File: src/rtl/sram_arbiter.sv
// sram_arbiter: two-master arbiter and access sequencer for the single-port sram.
// Grants one picorv32-style master at a time, strobes sram_sel for one cycle,
// waits for sram_ready (or a watchdog expiry) and returns completion/rdata.
// Optional feature macro: SRAM_ARB_ROUND_ROBIN_EN (round-robin tie-break);
// undefined gives fixed priority with m0 winning.
module sram_arbiter #(
   parameter int unsigned ADDRWIDTH = 13,
   parameter int unsigned TIMEOUT   = 15
) (
   input  logic                 clk,
   input  logic                 resetn,
   input  logic                 m0_valid,
   input  logic [31:0]          m0_addr,
   input  logic [31:0]          m0_wdata,
   input  logic [3:0]           m0_wstrb,
   output logic                 m0_ready,
   output logic [31:0]          m0_rdata,
   input  logic                 m1_valid,
   input  logic [31:0]          m1_addr,
   input  logic [31:0]          m1_wdata,
   input  logic [3:0]           m1_wstrb,
   output logic                 m1_ready,
   output logic [31:0]          m1_rdata,
   output logic                 sram_sel,
   output logic [ADDRWIDTH-1:0] sram_addr,
   output logic [3:0]           sram_wstrb,
   output logic [31:0]          sram_wdata,
   input  logic                 sram_ready,
   input  logic [31:0]          sram_rdata,
   output logic                 timeout_err
);

   localparam int unsigned WDOG_W = 8;

   typedef enum logic [1:0] {S_IDLE, S_REQ, S_WAIT} state_t;

   state_t               state;
   logic                 grant;
   logic                 sel_q;
   logic [ADDRWIDTH-1:0] addr_q;
   logic [31:0]          wdata_q;
   logic [3:0]           wstrb_q;
   logic [WDOG_W-1:0]    wdog;

   logic                 any_valid;
   logic                 winner;
   logic                 expired;
   logic                 done;
   logic [31:0]          ret_data;

   // Address bits above the SRAM window are intentionally ignored
   logic unused_addr_bits;
   assign unused_addr_bits = ^{m0_addr[31:ADDRWIDTH], m1_addr[31:ADDRWIDTH]};

   assign any_valid = m0_valid | m1_valid;

`ifdef SRAM_ARB_ROUND_ROBIN_EN
   logic rr_ptr;

   // Winner select: ties go to the master rr_ptr prefers, lone requests always win
   always_comb begin
      winner = m1_valid;
      if (m0_valid && m1_valid) begin
         winner = rr_ptr;
      end
   end

   // Preference flips to the master not granted on every grant
   always_ff @(posedge clk) begin
      if (!resetn) begin
         rr_ptr <= 1'b0;
      end else if (state == S_IDLE && any_valid) begin
         rr_ptr <= ~winner;
      end
   end
`else
   // Winner select: fixed priority, m0 wins whenever it is valid
   always_comb begin
      winner = ~m0_valid;
   end
`endif

   // Sequencer: latch request in IDLE, strobe in REQ, wait for ready or watchdog
   always_ff @(posedge clk) begin
      if (!resetn) begin
         state   <= S_IDLE;
         grant   <= 1'b0;
         sel_q   <= 1'b0;
         addr_q  <= '0;
         wdata_q <= '0;
         wstrb_q <= '0;
         wdog    <= '0;
      end else begin
         case (state)
            S_IDLE: begin
               if (any_valid) begin
                  grant   <= winner;
                  addr_q  <= winner ? m1_addr[ADDRWIDTH-1:0] : m0_addr[ADDRWIDTH-1:0];
                  wdata_q <= winner ? m1_wdata : m0_wdata;
                  wstrb_q <= winner ? m1_wstrb : m0_wstrb;
                  sel_q   <= 1'b1;
                  state   <= S_REQ;
               end
            end
            S_REQ: begin
               sel_q <= 1'b0;
               wdog  <= '0;
               state <= S_WAIT;
            end
            S_WAIT: begin
               if (sram_ready || expired) begin
                  state <= S_IDLE;
               end else begin
                  wdog <= wdog + WDOG_W'(1);
               end
            end
            default: begin
               state <= S_IDLE;
               sel_q <= 1'b0;
            end
         endcase
      end
   end

   assign expired    = (wdog == WDOG_W'(TIMEOUT));
   assign done       = resetn && (state == S_WAIT) && (sram_ready || expired);
   assign ret_data   = sram_ready ? sram_rdata : 32'h0;

   assign sram_sel   = sel_q;
   assign sram_addr  = addr_q;
   assign sram_wstrb = wstrb_q;
   assign sram_wdata = wdata_q;

   // Completion steering: only the granted master sees ready and data
   always_comb begin
      m0_ready    = 1'b0;
      m1_ready    = 1'b0;
      m0_rdata    = 32'h0;
      m1_rdata    = 32'h0;
      timeout_err = 1'b0;
      if (done) begin
         timeout_err = ~sram_ready;
         if (grant) begin
            m1_ready = 1'b1;
            m1_rdata = ret_data;
         end else begin
            m0_ready = 1'b1;
            m0_rdata = ret_data;
         end
      end
   end

endmodule

File: config.mk
export PLATFORM = asap7
export DESIGN_NAME = sram_arbiter
export DESIGN_NICKNAME = d
export VERILOG_FILES = /design/src/rtl/sram_arbiter.sv
export SDC_FILE = /design/constraint.sdc
export NUM_CORES = 1
export LEC_CHECK = 0
export BUFFER_PORTS_ARGS = -buffer_cell BUFx3_ASAP7_75t_R
export CAP_MARGIN = 30
export CORE_UTILIZATION = 30
export CORNER = BC
export CTS_CLUSTER_SIZE = 28
export DETAILED_ROUTE_END_ITERATION = 10
export PLACE_DENSITY = 0.57
export SYNTH_ARGS = -nofsm -noshare
export SYNTH_HDL_FRONTEND = slang
export SYNTH_SLANG_ARGS = --single-unit
File: constraint.sdc
# times in ps, capacitances in fF
create_clock -name clk -period 278 [get_ports clk]
set_input_delay 27.8 -clock clk [delete_from_list [all_inputs] [get_ports clk]]
set_output_delay 27.8 -clock clk [all_outputs]
set_load 1 [all_outputs]
==> results.ini, run 1 <==
[clock_tree]
clockRootBuffer=BUFx4
cts_tree=done
cts_buffer_depth=2
cts.htree.levels=3
clk_pin_slew_ps=15
clk_latency_ps=46
cts_made_buffers=9
clock-sinks=61

[global_route]
grt_usage_pct=7.734
grt_max_degree=51
overflow=0
grt_pass1_wl_microns=2464
grt_pass1_vias=4962

[placement]
place_congestion=0.5474
pre_cts_ws_ps=57.03
port_buffers=251
dp_hpwl_microns=1239

[floorplan]
dieHeight_microns=15.61
boundaryPins=290
die-area_sq_um=243.8
core.rowCount=50
fp.coreArea_sq_um=183.0
die_w_microns=15.61
start_util_pct=30.39

[setup_path]
crit_family=simple AND/OR/NAND/NOR gates
path_cells=AND4x1 > AO31x2 > AND4x2 > BUFx6f > AND3x2 > BUFx3
crit_path_end_kind=output port
critPathKind=flop to output port
start_kind=flop
crit_required_ps=250
cp_data_arrival_time_ps=244
worst_r2r_endpoint=sram_wstrb[2]$_SDFFE_PN0P_
cpMaxStageDelayCell=DFFHQNx2
r2r_start=state[1]$_SDFFE_PN0P_
critical-path-max-stage-delay_ps=51
reg2reg_depth=5
path_buf_inv=2
reg2reg_slack_ps=91
path_max_fanout=33

[drt]
wl_per_cell_microns=1.916
vias=5071
firstDrtPassIters=4
drc_errors=0
wl_m4_microns=276
highest_layer=M5
wl_m3_microns=612
routed_wl_microns=1571
postRouteAntennaNets=0
wl_m2_microns=598
drt-vias-per-instance=6.184
drt-initial-drc-count=93

[yosys]
yosys-top-cells-count=INVx1 (65), DFFHQNx1 (61), AND3x2 (58), AND2x2 (55), OA211x2 (55)
synth_warnings=1
ys_async_sr_fraction_pct=0
yosys_most_used_dff=DFFHQNx1
seq_area_frac_synth_pct=31.99
synth.distinct_cells=27
yosys.area.top_type=DFFHQNx1
synth.avg_cell_area_sq_um=0.1147
synth_seq_cells=61
syn_nets=658
yosysMostFrequentCell=INVx1
yosys-top-cells-area=DFFHQNx1 (32%), OA211x2 (12%), AND3x2 (11%), AND2x2 (8.7%), AO21x1 (8.3%)
yosysTopAreaCellShare_pct=31.99
postSynthCellCount=485
synth_area_sq_um=55.61

[sta]
final.min_clock_period_ps=271.8
setup_ws_ps=6.220
hold_viol=0
max-slew-margin-rel_pct=72.93
rsz0062_at_grt=false
period_share_pct=97.76
skew_ps=2.575
tns_ps=0
fmax_mhz=3679
finalMaxSlewViolations=0
max_slew.worst_pin.slew_ps=86.63
fin_hold_ws_ps=10.55
finalSetupViolations=0

[job]
maxCapViolations=0

[final_layout]
fillerInstances=950
diodes=0
syn2layout_area_growth_pct=44.57
fin_nets=889
finish.utilization_pct=43.94
drive_gt1_share_pct=70.56

[power_and_ir_drop]
pwr-share-comb_pct=30.4
peakVddDrop_uv=4129
clock_power_share_pct=32.0
switching_share_pct=25.02
p_switching_uw=260.3
p_int_uw=779.9
p_leak_uw=0.05781
power_density_nw_per_um2=12940
power_frac_seq_pct=37.7

[worst_hold_path]
holdPathStages=3
holdPathEnd=state[0]$_SDFFE_PN0P_
hold_path.class=primary input to flop
hold_path_startpoint=m1_valid

[status]
status=finished, final reports clean

flip-flops by register name, summed over array words and instances, names as in the netlist:
| name | cells |
|---|---|
| sram_sel | 1 |
| state | 2 |
| grant | 1 |
| wdog | 8 |
| sram_wdata | 32 |
| sram_wstrb | 4 |
| sram_addr | 13 |
cells by family after synthesis:
logic type      count (synthesis)  synth area share [%]
compound gates                120                 23.39
buf+inv                       106                 11.27
simple gates                  198                 33.35
flops                          61                 31.99
cell usage in the layout, fill, tap and decap left out, types with 3 or more instances in the layout:
master      n
BUFx3     258
INVx1      65
AND3x2     58
DFFHQNx1   58
AND2x2     55
OA211x2    55
AO21x1     53
OR2x2      51
AND3x1     12
BUFx4       9
AND4x1      5
NOR2x1      3
AO31x2      3
OA21x2      3
NAND2x1     3
BUFx6f      3
DFFHQNx2    3
routing by layer:
metal,GRT usage (%),vias up
M4,5.764,91
M7,0,-
M6,0,0
M3,12.63,370
M1,-,2100
M2,16.95,2510
M5,3.214,0
power by group through the flow:
stage	Clock (uW)	Combinational (uW)	Sequential, uW
after floorplan	0	195	401
after global placement	0	317	403
after detailed placement	0	318	403
after CTS	337	319	392
after global routing	349	332	393
final	332	316	392
through the flow:
stage	total power [uW]	instances	area (sq um)
after floorplan	595.8	485	55.61
after global placement	719.9	804	78.02
after detailed placement	721.3	804	78.02
after CTS	1048	819	80.26
after global routing	1074	820	80.39
final	1040	820	80.39
cell type report:
class / count / area, sq um / share of cell area, %
flip-flops and latches: 61 / 17.83 / 22.18
clock buffers: 14 / 2.172 / 2.702
repair buffers: 261 / 23.01 / 28.62
inverters: 65 / 2.843 / 3.536
multi-input cells: 318 / 31.55 / 39.25
well taps: 100 / 2.916 / 3.627
clock inverters: 1 / 0.07290 / 0.09068
worst max-delay path by stage:
stage | start | endpoint | cells after the start
floorplan | wdog[6]$_SDFFE_PN0P_ | m0_rdata[22] | 5
global placement | wdog[6]$_SDFFE_PN0P_ | m0_rdata[7] | 6
detailed placement | wdog[6]$_SDFFE_PN0P_ | m0_rdata[7] | 6
CTS | wdog[6]$_SDFFE_PN0P_ | m0_rdata[7] | 6
global route | wdog[6]$_SDFFE_PN0P_ | m0_rdata[24] | 6
finish | wdog[6]$_SDFFE_PN0P_ | m0_rdata[7] | 6
worst register-to-register path: cells and delay by family, from the launching register on:
family | cells | stage delay, ps
AND/OR/NAND/NOR | 2 | 49
buffers and inverters | 1 | 43
flip-flops | 1 | 46
AO/OA/AOI/OAI | 2 | 41
timing repair:
action                                  in CTS  in global routing
gates resized for setup                      0                  3
endpoints found under the setup margin       0                 42
hold buffers                                 0                  0
setup buffers                                0                  1
No activity file was read; power rests on OpenSTA's default activity.
==> run 2: changes to the inputs <==
- CELL_PAD_IN_SITES_DETAIL_PLACEMENT: default -> 1
- CELL_PAD_IN_SITES_GLOBAL_PLACEMENT: default -> 2
- CORE_ASPECT_RATIO: default -> 1.25
- CORE_UTILIZATION: 30 -> 26
- GPL_TIMING_DRIVEN: default -> 1
- PLACE_DENSITY: 0.57 -> 0.85
==> run 2 against run 1 <==
  * Via count rose by 1.1%
  * Utilization fell by 5.6 points
  * Largest power group unchanged
  * Highest routed layer unchanged
  * Sequential power barely moved
  * Sequential share of layout area fell by 0.13 points
  * Largest cell class unchanged
==> results.ini, run 2 (synthesis results as in run 1) <==
[global_route]
overflow=0
grt_pass1_vias=5200
grt_pass1_wl_microns=2663
grt_max_degree=67
grt_usage_pct=7.407

[clock_tree]
clk_latency_ps=46
clock-sinks=61
cts_made_buffers=9
cts_tree=done
clk_pin_slew_ps=18
cts.htree.levels=3
clockRootBuffer=BUFx4
cts_buffer_depth=2

[drt]
vias=5127
wl_m4_microns=305
firstDrtPassIters=3
drt-initial-drc-count=114
wl_m3_microns=713
wl_m2_microns=670
postRouteAntennaNets=0
drt-vias-per-instance=6.082
drc_errors=0
routed_wl_microns=1759
wl_per_cell_microns=2.087

[setup_path]
path_cells=AND4x1 > AO31x2 > AND4x2 > AND3x2 > BUFx3
cp_data_arrival_time_ps=242
cpMaxStageDelayCell=DFFHQNx2
crit_family=simple AND/OR/NAND/NOR gates
path_buf_inv=1
crit_path_end_kind=output port
path_max_fanout=16
start_kind=flop
crit_required_ps=250
critPathKind=flop to output port
critical-path-max-stage-delay_ps=52

[floorplan]
die_w_microns=15.08
core.rowCount=60
die-area_sq_um=276.7
boundaryPins=290
start_util_pct=26.38
dieHeight_microns=18.35
fp.coreArea_sq_um=210.8

[placement]
place_congestion=0.5400
port_buffers=251
dp_hpwl_microns=1399
placedCellCount=822

[final_layout]
fin_nets=891
final_cell_mix=BUFx3 (257), INVx1 (65), DFFHQNx1 (60), AND3x2 (58)
finish.utilization_pct=38.29
finalNonFillerCells=843
diodes=0
syn2layout_area_growth_pct=45.18
drive_gt1_share_pct=70.40
largest_reg_flops=32
layout_commonest_cell=BUFx3

[sta]
fin_hold_ws_ps=8.124
finalMaxSlewViolations=0
max-slew-margin-rel_pct=58.76
finalSetupViolations=0
hold_viol=0
fmax_mhz=3710
max_slew.worst_pin.slew_ps=132.0
skew_ps=3.018
period_share_pct=96.95
tns_ps=0
rsz0062_at_grt=false
final.min_clock_period_ps=269.5

[status]
status=finished, final reports clean

[power_and_ir_drop]
power_density_nw_per_um2=12200
power_uw=985.0
peakVddDrop_uv=3121
p_leak_uw=0.05725

[worst_hold_path]
hold_path.class=primary input to flop

[job]
maxCapViolations=0

## run 2: changes by cell type in the layout (fill, tap and decap cells not counted)
cell | before | now
BUFx24 | 2 | 0
INVx5 | 0 | 2
INVx3 | 1 | 2
BUFx3 | 258 | 257
BUFx12 | 1 | 2
DFFHQNx2 | 3 | 1
AND4x2 | 2 | 4
DFFHQNx1 | 58 | 60
## run 2: worst min-delay path, cell delays in order
cell	delay, ps
BUFx2	10
BUFx3	16
AND4x1	13
## run 2: timing repair
item,in CTS,in global routing
pin swaps,2,2
resized for setup,1,2
endpoints found under the hold margin,3,0
setup endpoints to repair,64,66
setup buffers,0,2
gates cloned,0,2
hold buffers,1,0
## run 2: path summary, 6_finish.rpt
check,startpoint,to,slack [ps],depth (start not counted)
setup / recovery,wdog[6]$_SDFFE_PN0P_,m0_rdata[14],8,5
hold / removal,resetn,wdog[5]$_SDFFE_PN0P_,8,3
setup reg to reg,state[1]$_SDFFE_PN0P_,sram_addr[12]$_SDFFE_PN0P_,100,5
hold reg to reg,wdog[1]$_SDFFE_PN0P_,wdog[1]$_SDFFE_PN0P_,48,1
## run 2: area by class of cell
type / count / area, sq um
clock buffers: 12 / 1.458
clock inverters: 4 / 0.3499
fillers: 1379 / 130.1
inverters: 65 / 2.843
multi-input cells: 320 / 31.78
flip-flops and latches: 61 / 17.80
well taps: 120 / 3.499
repair buffers: 261 / 22.99
## run 2: report_power, final
part | internal (uW) | switching (uW)
registers | 380 | 12.2
clock network | 139 | 135
logic | 193 | 126
total | 712 | 273
## run 2: per-layer routing
| metal | vias up | track usage (%) | share of wire (%) |
|---|---|---|---|
| M1 | 2111 | - | - |
| M6 | 0 | 0 | 0 |
| M3 | 352 | 12.91 | 41 |
| M7 | - | 0 | 0 |
| M5 | 0 | 2.381 | 4.0 |
| M2 | 2598 | 15.32 | 38 |
| M4 | 66 | 6.262 | 17 |
## run 2: through the flow
step | worst slack (ps) | instance area (sq um)
5_1_grt | 1.374 | 80.73
6_report | 8.480 | 80.73
4_1_cts | -9.970 | 80.20
2_1_floorplan | 78.51 | 55.61
3_5_place_dp | 39.58 | 78.31
3_3_place_gp | 42.06 | 78.31
==> run 3: changes to the inputs <==
- REMOVE_ABC_BUFFERS: default -> 1
==> run 3 against run 2 <==
  * Critical path depth is 1 higher
  * Highest routed layer unchanged
  * Hold slack better by 2.5 ps
  * Largest cell class unchanged
  * Via count is 1.1% higher
==> results.ini, run 3 (synthesis results as in run 1) <==
[status]
status=finished, final reports clean

[placement]
place_congestion=0.5504
placedCellCount=822
port_buffers=251
post_dp_cell_area_sq_um=78.31
dp_hpwl_microns=1395

[drt]
routed_wl_microns=1774
drc_errors=0
vias=5183
drt-vias-per-instance=6.148
firstDrtPassIters=4
postRouteAntennaNets=0
wl_per_cell_microns=2.104
wl_m3_microns=706
wl_m4_microns=308
drt-initial-drc-count=128
wl_m2_microns=681

[final_layout]
largest_reg_flops=32
seqCellArea_sq_um=17.82
layout_commonest_cell=BUFx3
drive_gt1_share_pct=70.54
finalNonFillerCells=843
fillerInstances=1377
syn2layout_area_growth_pct=47.17
multiInputGateArea_sq_um=31.78
final_cell_mix=BUFx3 (258), INVx1 (65), DFFHQNx1 (59), AND3x2 (58)
diodes=0
design_area_sq_um=81.84
fin_nets=891

[sta]
rsz0062_at_grt=false
fmax_mhz=3699
finalSetupViolations=0
final.min_clock_period_ps=270.3
finalMaxSlewViolations=0
tns_ps=0
max-slew-margin-rel_pct=60.73
hold_viol=0
period_share_pct=97.24
fin_hold_ws_ps=10.62
max_slew.worst_pin.slew_ps=125.7
skew_ps=2.090

[setup_path]
worst_r2r_endpoint=sram_wdata[28]$_SDFFE_PN0P_
reg2reg_slack_ps=77
reg2reg_depth=5
cpMaxStageDelayCell=DFFHQNx2
path_cells=AND4x1 > AO31x2 > AND4x2 > BUFx6f > AND3x2 > BUFx3
endpoint=m1_rdata[17]
r2r_start=state[1]$_SDFFE_PN0P_
critPathKind=flop to output port
crit_path_end_kind=output port
start_kind=flop
path_max_fanout=16
crit_required_ps=250
cp-startpoint=wdog[6]$_SDFFE_PN0P_
critical-path-max-stage-delay_ps=52
cp_data_arrival_time_ps=243

[power_and_ir_drop]
peakVddDrop_uv=4046
p_int_uw=851.5
p_switching_uw=271.7
clock_power_share_pct=36.6
power_density_nw_per_um2=13730
power_uw=1123
switching_share_pct=24.19
power_frac_seq_pct=34.9
p_leak_uw=0.05856
pwr-share-comb_pct=28.4

[clock_tree]
cts_buffer_depth=2
cts.htree.levels=3
clk_latency_ps=45
cts_tree=done
cts_made_buffers=9
clockRootBuffer=BUFx4
clk_pin_slew_ps=16
clock-sinks=61

[floorplan]
dieHeight_microns=18.35
die-area_sq_um=276.7
fp.coreArea_sq_um=210.8
start_util_pct=26.38
core.rowCount=60
die_w_microns=15.08
boundaryPins=290

[job]
maxCapViolations=0

[worst_hold_path]
hold_path.class=primary input to flop
holdPathStages=3

[global_route]
grt_pass1_vias=5322
grt_usage_pct=7.470
overflow=0
grt_max_degree=67
grt_pass1_wl_microns=2679

run 3: per-stage QoR:
stage               worst slack (ps)  utilization [%]
finish                         7.679            38.82
global route                  0.2393            38.82
CTS                           -11.22            38.53
detailed placement             37.30            37.14
global placement               39.65            37.14
floorplan                     -49.25                -
run 3: layout make-up:
cell class              count  area share [%]
repair buffers            261           28.11
multi-input cells         320           38.84
inverters                  65           3.474
well taps                 120           4.276
clock buffers              15           3.438
clock inverters             1         0.08908
flip-flops and latches     61           21.77
run 3: metal layers:
layer | vias up | track usage [%] | share of wire (%)
M1 | 2111 | - | -
M6 | 0 | 0 | 0
M7 | - | 0 | 0
M2 | 2638 | 15.75 | 38
M3 | 374 | 12.69 | 40
M4 | 60 | 6.090 | 17
M5 | 0 | 2.732 | 4.5
run 3: what timing repair did:
action,CTS,global route
setup buffers,0,3
cloned,0,2
endpoints found under the setup margin,64,65
resized for setup,2,2
pin swaps,2,2
hold buffers,0,0
run 3: worst min path at each step:
| stage | from | to |
|---|---|---|
| floorplan | resetn | wdog[5]$_SDFFE_PN0P_ |
| global placement | wdog[1]$_SDFFE_PN0P_ | wdog[1]$_SDFFE_PN0P_ |
| detailed placement | wdog[1]$_SDFFE_PN0P_ | wdog[1]$_SDFFE_PN0P_ |
| CTS | m1_valid | state[0]$_SDFFE_PN0P_ |
| global route | m1_valid | state[0]$_SDFFE_PN0P_ |
| finish | m1_valid | state[0]$_SDFFE_PN0P_ |
run 3: power by group through the flow:
stage	sequential (uW)	clock, uW	combinational [uW]
after global placement	403	0	316
final	393	411	319
after CTS	393	415	321
after global routing	394	423	336
after floorplan	402	0	172
after detailed placement	404	0	320
run 3: critical path, delay by kind of cell, from the launching register on:
| kind | cells | cell delay [ps] |
|---|---|---|
| AND/OR/NAND/NOR | 3 | 82 |
| flip-flops | 1 | 52 |
| buffers and inverters | 2 | 32 |
| AO/OA/AOI/OAI | 1 | 25 |
